**src/rtl/wb_forward_pipe.sv**
```systemverilog
// wb_forward_pipe
// Tracks destination registers through EX, MEM and WB, drives the register
// file's forwarding (warp) ports and write port, and raises the decode stall
// for load-use hazards and data-memory wait states.
//
// Build option: define WB_LOAD_FWD_EN to forward load data out of MEM.
// Without it, MEM-stage loads never forward and a dependent instruction is
// held until the load reaches WB (two stall cycles instead of one).
module wb_forward_pipe #(
    parameter int DW = 32,
    parameter int AW = 5
) (
    input  logic          clk,
    input  logic          reset,
    input  logic          iss_valid,
    input  logic [AW-1:0] iss_dest,
    input  logic          iss_reg_write,
    input  logic          iss_is_load,
    input  logic [AW-1:0] id_rs,
    input  logic [AW-1:0] id_rt,
    input  logic          id_use_rs,
    input  logic          id_use_rt,
    input  logic [DW-1:0] alu_result,
    input  logic [DW-1:0] mem_rdata,
    input  logic          mem_wait,
    output logic          stall,
    output logic [AW-1:0] warp_Add_ALU,
    output logic [AW-1:0] warp_Add_MEM,
    output logic [DW-1:0] warp_ALU,
    output logic [DW-1:0] warp_MEM,
    output logic          warp_ALU_enable,
    output logic          warp_MEM_enable,
    output logic [AW-1:0] add_C,
    output logic [DW-1:0] data_C,
    output logic          write_enable
);

    // EX stage
    logic          ex_valid;
    logic          ex_regw;
    logic          ex_load;
    logic [AW-1:0] ex_dest;

    // MEM stage
    logic          mem_valid;
    logic          mem_regw;
    logic          mem_load;
    logic [AW-1:0] mem_dest;
    logic [DW-1:0] mem_alu;

    // WB stage (regw already folded into valid when it is loaded)
    logic          wb_valid;
    logic [AW-1:0] wb_dest;
    logic [DW-1:0] wb_data;

    logic          ex_live;
    logic          mem_live;
    logic          wb_live;
    logic [DW-1:0] mem_value;
    logic          ex_rs_hit;
    logic          ex_rt_hit;
    logic          ex_hazard;
    logic          mem_hazard;
    logic          stall_int;
    logic          issue_take;
    logic          ex_fwd_ok;
    logic          mem_fwd_ok;

    // Liveness, hazard detection and the value leaving MEM
    always_comb begin
        ex_live   = ex_valid  && ex_regw  && (ex_dest  != '0);
        mem_live  = mem_valid && mem_regw && (mem_dest != '0);
        wb_live   = wb_valid  && (wb_dest != '0);
        mem_value = mem_load ? mem_rdata : mem_alu;

        ex_rs_hit = id_use_rs && (id_rs == ex_dest);
        ex_rt_hit = id_use_rt && (id_rt == ex_dest);
        ex_hazard = ex_live && ex_load && (ex_rs_hit || ex_rt_hit);

`ifdef WB_LOAD_FWD_EN
        mem_hazard = 1'b0;
        mem_fwd_ok = mem_live;
`else
        // Load data is not bypassed out of MEM, so a dependent instruction
        // must also wait while the load sits in MEM.
        mem_hazard = mem_live && mem_load &&
                     ((id_use_rs && (id_rs == mem_dest)) ||
                      (id_use_rt && (id_rt == mem_dest)));
        mem_fwd_ok = mem_live && !mem_load;
`endif

        // A load in EX has no data yet; it forwards later from MEM.
        ex_fwd_ok  = ex_live && !ex_load;

        // Freeze dominates; the hazard terms are simply re-evaluated once
        // mem_wait drops because the stage registers held their contents.
        stall_int  = mem_wait || ex_hazard || mem_hazard;
        issue_take = iss_valid && !stall_int;
    end

    // EX stage register: capture issue or insert a bubble, hold on mem_wait
    always_ff @(posedge clk or negedge reset) begin
        if (!reset) begin
            ex_valid <= 1'b0;
            ex_regw  <= 1'b0;
            ex_load  <= 1'b0;
            ex_dest  <= '0;
        end else if (!mem_wait) begin
            if (issue_take) begin
                ex_valid <= 1'b1;
                ex_regw  <= iss_reg_write;
                ex_load  <= iss_is_load;
                ex_dest  <= iss_dest;
            end else begin
                ex_valid <= 1'b0;
                ex_regw  <= 1'b0;
                ex_load  <= 1'b0;
                ex_dest  <= '0;
            end
        end
    end

    // MEM stage register: take EX and latch the ALU result, hold on mem_wait
    always_ff @(posedge clk or negedge reset) begin
        if (!reset) begin
            mem_valid <= 1'b0;
            mem_regw  <= 1'b0;
            mem_load  <= 1'b0;
            mem_dest  <= '0;
            mem_alu   <= '0;
        end else if (!mem_wait) begin
            mem_valid <= ex_valid;
            mem_regw  <= ex_regw;
            mem_load  <= ex_load;
            mem_dest  <= ex_dest;
            mem_alu   <= alu_result;
        end
    end

    // WB stage register: take MEM with the selected load/ALU value
    always_ff @(posedge clk or negedge reset) begin
        if (!reset) begin
            wb_valid <= 1'b0;
            wb_dest  <= '0;
            wb_data  <= '0;
        end else if (!mem_wait) begin
            wb_valid <= mem_valid && mem_regw;
            wb_dest  <= mem_dest;
            wb_data  <= mem_value;
        end
    end

    // Output drive; everything reads 0 while reset is held, including the
    // paths that are combinational from alu_result, mem_rdata and mem_wait.
    always_comb begin
        stall           = 1'b0;
        warp_Add_ALU    = '0;
        warp_ALU        = '0;
        warp_ALU_enable = 1'b0;
        warp_Add_MEM    = '0;
        warp_MEM        = '0;
        warp_MEM_enable = 1'b0;
        add_C           = '0;
        data_C          = '0;
        write_enable    = 1'b0;
        if (reset) begin
            stall           = stall_int;
            warp_Add_ALU    = ex_dest;
            warp_ALU        = alu_result;
            warp_ALU_enable = ex_fwd_ok;
            warp_Add_MEM    = mem_dest;
            warp_MEM        = mem_value;
            warp_MEM_enable = mem_fwd_ok;
            add_C           = wb_dest;
            data_C          = wb_data;
            write_enable    = wb_live;
        end
    end

endmodule

```
**config.mk**
```make
export PLATFORM = asap7
export DESIGN_NAME = wb_forward_pipe
export DESIGN_NICKNAME = d
export VERILOG_FILES = /design/src/rtl/wb_forward_pipe.sv
export SDC_FILE = /design/constraint.sdc
export NUM_CORES = 1
export LEC_CHECK = 0
export ABC_AREA = 0
export ABC_CLOCK_PERIOD_IN_PS = 230
export BUFFER_PORTS_ARGS = -buffer_cell BUFx2_ASAP7_75t_R
export CORE_ASPECT_RATIO = 2
export CORE_MARGIN = 1
export CORE_UTILIZATION = 47
export CORNER = BC
export CTS_CLUSTER_DIAMETER = 40
export CTS_CLUSTER_SIZE = 24
export DETAILED_ROUTE_END_ITERATION = 7
export PLACE_DENSITY_LB_ADDON = 0.1
export SYNTH_ARGS = -nofsm -noshare
export SYNTH_HDL_FRONTEND = slang
export SYNTH_SLANG_ARGS = --single-unit
```
**constraint.sdc**
```tcl
# times in ps, capacitances in fF
create_clock -name clk -period 230 [get_ports clk]
set_clock_uncertainty 15 [all_clocks]
set_input_delay 34.5 -clock clk [delete_from_list [all_inputs] [get_ports clk]]
set_output_delay 34.5 -clock clk [all_outputs]
set_load 1 [all_outputs]
```
==> flow_summary.json, run 1 <==
{
  "ys_async_sr_fraction": 1.00,
  "cts_made_buffers": 9,
  "cp-end-kind": "output pin",
  "critPathMaxStageDelay_ps": 56,
  "areaGrowthSynthToFinish_pct": 52.0,
  "p_per_area_nw_per_um2": 13700,
  "vias_per_cell": 5.81,
  "slew_headroom": 0.496,
  "die_area_um2": 213,
  "synth_cell_types": 21,
  "wl_um": 2020,
  "pin_count": 202,
  "cts-root-buf": "BUFx4",
  "synth.largest_area_cell": "DFFASRHQNx1",
  "grt_start_max_net_pins": 74,
  "clock_latency_ps": 50,
  "reg2regPathDepth": 8,
  "synth_common_cells": "AND2x2 (140), DFFASRHQNx1 (86), AO21x1 (64), INVx1 (52), OA21x2 (47)",
  "worstPathCellList": "XOR2x2 > AND4x1 > AO32x1 > AOI22x1 > AOI21x1 > BUFx3",
  "start_util": 0.476,
  "clock_sinks": 86,
  "p_leak_nw": 64.1,
  "fp.dieH_um": 19.7,
  "diodes": 0,
  "critPathBufInv": 1,
  "tightestPinTransition_ps": 161,
  "fmaxAchievable_ghz": 3.80,
  "yosysMostFrequentCell": "AND2x2",
  "vias": 6504,
  "yosys-top-cells-area": "DFFASRHQNx1 (44%), AND2x2 (17%), AO21x1 (7.6%)",
  "fp-row-count": 65,
  "syn_area_um2": 73.5,
  "clockBufferDepth": 2,
  "avgSynthCellArea_um2": 0.132,
  "cp.arrival_ps": 214,
  "core-area_um2": 154,
  "portBuffers": 201,
  "finalPower_mw": 1.54,
  "path_clk_slew_ps": 19,
  "drt_iter0_markers": 65,
  "routedWlPerCell_um": 1.80,
  "startpoint_type": "flip-flop",
  "crit_type": "reg -> out",
  "rsz0062_at_grt": "true",
  "m3_length_um": 1140,
  "nets": 1072,
  "maxSlewViolCount": 0,
  "r2r_slack_ps": 15,
  "period_needed_ps": 263,
  "ys_seq_area_frac": 0.443,
  "grt_pass1_vias": 6555,
  "hpwl_um": 1390,
  "grt.total_usage": 0.114,
  "synth-seq-cells": 86,
  "drive_gt1_frac": 0.601,
  "synth_top_area_frac": 0.443,
  "cp_top_family": "flip-flops",
  "drv_cap": 0,
  "finalCritPeriodShare": 1.15,
  "grt_overflow_total": 0,
  "tritoncts": "done",
  "wl_m4_um": 160,
  "setup_viol": 51,
  "path_depth": 6,
  "setup_ws_ps": -33.4,
  "critPathMaxFanout": 4,
  "post-route-util": 0.724,
  "synth-main-ff-cell": "DFFASRHQNx1",
  "violations": "setup timing",
  "status": "complete, but fails checks",
  "crit_slowest_cell": "DFFASRHQNx1",
  "drc_errors": 0,
  "min_path_type": "in -> async",
  "finalHoldViolations": 0,
  "cts-htree-levels": 3,
  "wl_m2_um": 620,
  "synth_warnings": 1,
  "drtPass1Iterations": 3,
  "grt_pass1_wl_um": 3130,
  "gp_congestion": 0.555,
  "die_w_um": 10.8,
  "critical_path_required_ps": 181,
  "syn_inst": 555,
  "ant_nets": 0,
  "ir_drop_mv": 4.19
}
-- through the flow --
step	cell area [um2]	hold WS, ps	TNS [ps]	instances	worst slack (ps)
detailed placement	95.2	23.6	0	952	16.8
global route	112	1.43	-879	1119	-38.9
finish	112	3.02	-761	1119	-33.4
floorplan	77.2	2.60	0	640	32.1
CTS	108	1.07	-753	1103	-33.0
global placement	95.2	23.4	0	952	19.6
-- flip-flops by register name (all words and copies together), names as in the netlist, 5 cells and up --
name	cells
wb_dest	5
mem_dest	5
wb_data	32
ex_dest	5
mem_alu	32
-- worst reg2reg max path: cells and delay by family (launching register included) --
kind | cells | stage delay [ps]
AO/OA/AOI/OAI | 5 | 89
buffers and inverters | 3 | 51
flip-flops | 1 | 48
-- cells in the final DEF (no fill, tap or decap), drive strengths merged --
cell type / count
AOI211: 1
OA21: 47
AND2: 140
AND4: 5
TIEHI: 86
DFFASRHQN: 86
AO21: 64
AO32: 9
OR3: 3
NOR2: 38
BUF: 380
AND5: 2
AND3: 2
AOI22: 1
AOI21: 1
NAND2: 45
XOR2: 19
OAI21: 1
OR4: 1
INV: 57
AO22: 1
-- metal layers --
metal	part of all wire	GRT usage
M2	0.31	0.201
M3	0.56	0.272
M4	0.079	0.0361
M5	0.050	0.0390
M6	0	0
M7	0	0
-- kinds of logic (layout without fill, tap and decap cells) --
kind of cell,Yosys count,after routing,synth area share
AO/OA/AOI/OAI,125,125,0.165
buffers and inverters,88,437,0.0666
other,1,86,0.000595
XOR/XNOR,19,19,0.0414
AND/OR/NAND/NOR,236,236,0.283
flip-flops,86,86,0.443
-- where the power goes --
part | internal [mW] | switching [mW] | leakage, nW | total [mW]
logic | 0.373 | 0.248 | 52.8 | 0.621
registers | 0.529 | 0.0504 | 10.1 | 0.579
clock network | 0.135 | 0.201 | 1.21 | 0.336
-- cell type report --
class / instances / area [um2]
fillers: 850 / 42.7
multi-input cells: 380 / 37.8
flip-flops and latches: 86 / 32.6
repair buffers: 370 / 29.9
well taps: 130 / 3.79
tie cells: 86 / 3.76
inverters: 52 / 2.35
clock buffers: 10 / 1.15
clock inverters: 5 / 0.408
-- path summary, 6_finish.rpt --
kind	start	to
worst max register to register	mem_dest[1]	ex_dest[2]
worst min-delay path	reset	wb_dest[4]
min in group clk	alu_result[31]	mem_alu[31]
worst max-delay path	ex_dest[2]	stall
max in group asynchronous	reset	wb_data[16]
worst min register to register	wb_valid	wb_valid
-- timing repair --
item	4_1_cts	5_1_grt
hold buffers	109	1
cloned	6	1
endpoints found under the hold margin	99	1
gates resized for setup	62	47
setup buffers	21	16
setup endpoints to repair	35	51
pin swaps	27	42
Power figures use the tool's default switching activity.
==> run 2, diff against run 1 <==
ABC_CLOCK_PERIOD_IN_PS = 272   (was 230)
SETUP_SLACK_MARGIN = 15.0   (was default)
clock period = 272 ps   (was 230 ps; I/O delays follow)
==> flow_summary.json, run 2 (synthesized netlist as in run 1, its figures left out) <==
{
  "mostFrequentLayoutCells": "BUFx2 (252), AND2x2 (121), DFFASRHQNx1 (86), TIEHIx1 (86), AO21x1 (64)",
  "tightestPinTransition_ps": 133,
  "hold_ws_ps": 2.41,
  "min_path_type": "in -> reg",
  "vias": 6032,
  "cts-root-buf": "BUFx4",
  "pin_count": 202,
  "wl_um": 1840,
  "grt_pass1_vias": 6023,
  "p_per_area_nw_per_um2": 12000,
  "drt_iter0_markers": 152,
  "grt_pass1_wl_um": 2860,
  "fp.dieH_um": 19.7,
  "startpoint_type": "flip-flop",
  "finalPower_mw": 1.25,
  "cts-htree-levels": 3,
  "p_leak_nw": 57.8,
  "rsz0062_at_grt": "true",
  "nets": 1000,
  "core-area_um2": 154,
  "fin_cells": 1047,
  "vias_per_cell": 5.76,
  "critical_path_required_ps": 216,
  "drive_gt1_frac": 0.568,
  "post-route-util": 0.675,
  "grt.total_usage": 0.104,
  "cts_made_buffers": 9,
  "finalCritPeriodShare": 0.987,
  "areaGrowthSynthToFinish_pct": 41.8,
  "grt_overflow_total": 0,
  "period_needed_ps": 268,
  "r2r_slack_ps": 46,
  "setup_tns_ps": 0,
  "clock_latency_ps": 48,
  "ant_nets": 0,
  "drc_errors": 0,
  "maxSlewViolCount": 0,
  "start_util": 0.476,
  "clockBufferDepth": 2,
  "crit_type": "reg -> out",
  "cp-end-kind": "output pin",
  "clock_sinks": 86,
  "slew_headroom": 0.585,
  "portBuffers": 201,
  "hpwl_um": 1350,
  "diodes": 0,
  "routedWlPerCell_um": 1.76,
  "fmaxAchievable_ghz": 3.73,
  "fp-row-count": 65,
  "path_clk_slew_ps": 19,
  "die_area_um2": 213,
  "setup_viol": 0,
  "die_w_um": 10.8,
  "cp.arrival_ps": 213,
  "finalHoldViolations": 0,
  "layout_commonest_cell": "BUFx2",
  "drv_cap": 0,
  "critPathMaxFanout": 5,
  "gp_congestion": 0.555,
  "ir_drop_mv": 3.57,
  "status": "finished clean",
  "largestRegisters": "mem_alu (32), wb_data (32)",
  "placed_cells": 949,
  "drtPass1Iterations": 4,
  "grt_start_max_net_pins": 69,
  "tritoncts": "done"
}
run 2: cell types whose count changed in the layout (fill, tap and decap cells not counted), sizes merged:
cell  change
BUF      -69
INV       -3
run 2: layout make-up:
class | instances | area, um2
clock buffers | 13 | 1.63
fillers | 857 | 50.2
repair buffers | 298 | 22.9
tie cells | 86 | 3.76
multi-input cells | 380 | 37.1
inverters | 52 | 2.29
clock inverters | 2 | 0.160
well taps | 130 | 3.79
flip-flops and latches | 86 | 32.6
run 2: path summary, 6_finish.rpt:
path                                      from           to  cells past startpoint
worst min register to register        wb_valid     wb_valid                      1
worst max-delay path               mem_dest[2]        stall                      6
worst max register to register     mem_dest[2]   ex_dest[4]                      8
min in group asynchronous                reset   wb_dest[1]                      4
max in group asynchronous                reset  mem_alu[18]                      5
worst min-delay path            alu_result[28]  mem_alu[28]                      3
run 2: layer usage:
metal	vias to the layer above	GRT usage	routed length [um]
M2	3161	0.193	583
M4	125	0.0346	148
M3	369	0.234	995
M5	0	0.0414	116
M7	-	0	0
M1	2377	-	-
M6	0	0	0
run 2: per-stage QoR:
step / setup slack [ps] / cell area [um2]
after CTS: 3.92 / 101
final: 3.60 / 104
after floorplan: 67.8 / 77.2
after global routing: -3.85 / 104
after detailed placement: 44.2 / 94.7
after global placement: 46.1 / 94.7
run 2: what timing repair did:
action,4_1_cts,5_1_grt
gates resized for setup,3,43
endpoints found under the setup margin,22,29
pin swaps,4,15
setup buffers,8,3
hold buffers,57,15
endpoints found under the hold margin,85,16
run 2: power by group:
group | leakage (nW) | total (mW) | switching, mW | internal (mW)
sequential | 10.1 | 0.491 | 0.0435 | 0.448
combinational | 46.3 | 0.453 | 0.190 | 0.263
clock | 1.45 | 0.310 | 0.156 | 0.154
total | 57.8 | 1.25 | 0.390 | 0.865
run 2: critical path, cell delays in order, from the launching register on:
cell	delay (ps)
DFFASRHQNx1	57
XOR2x2	32
AND4x1	20
AO32x1	21
AOI22x1	11
AOI21x1	11
BUFx3	14
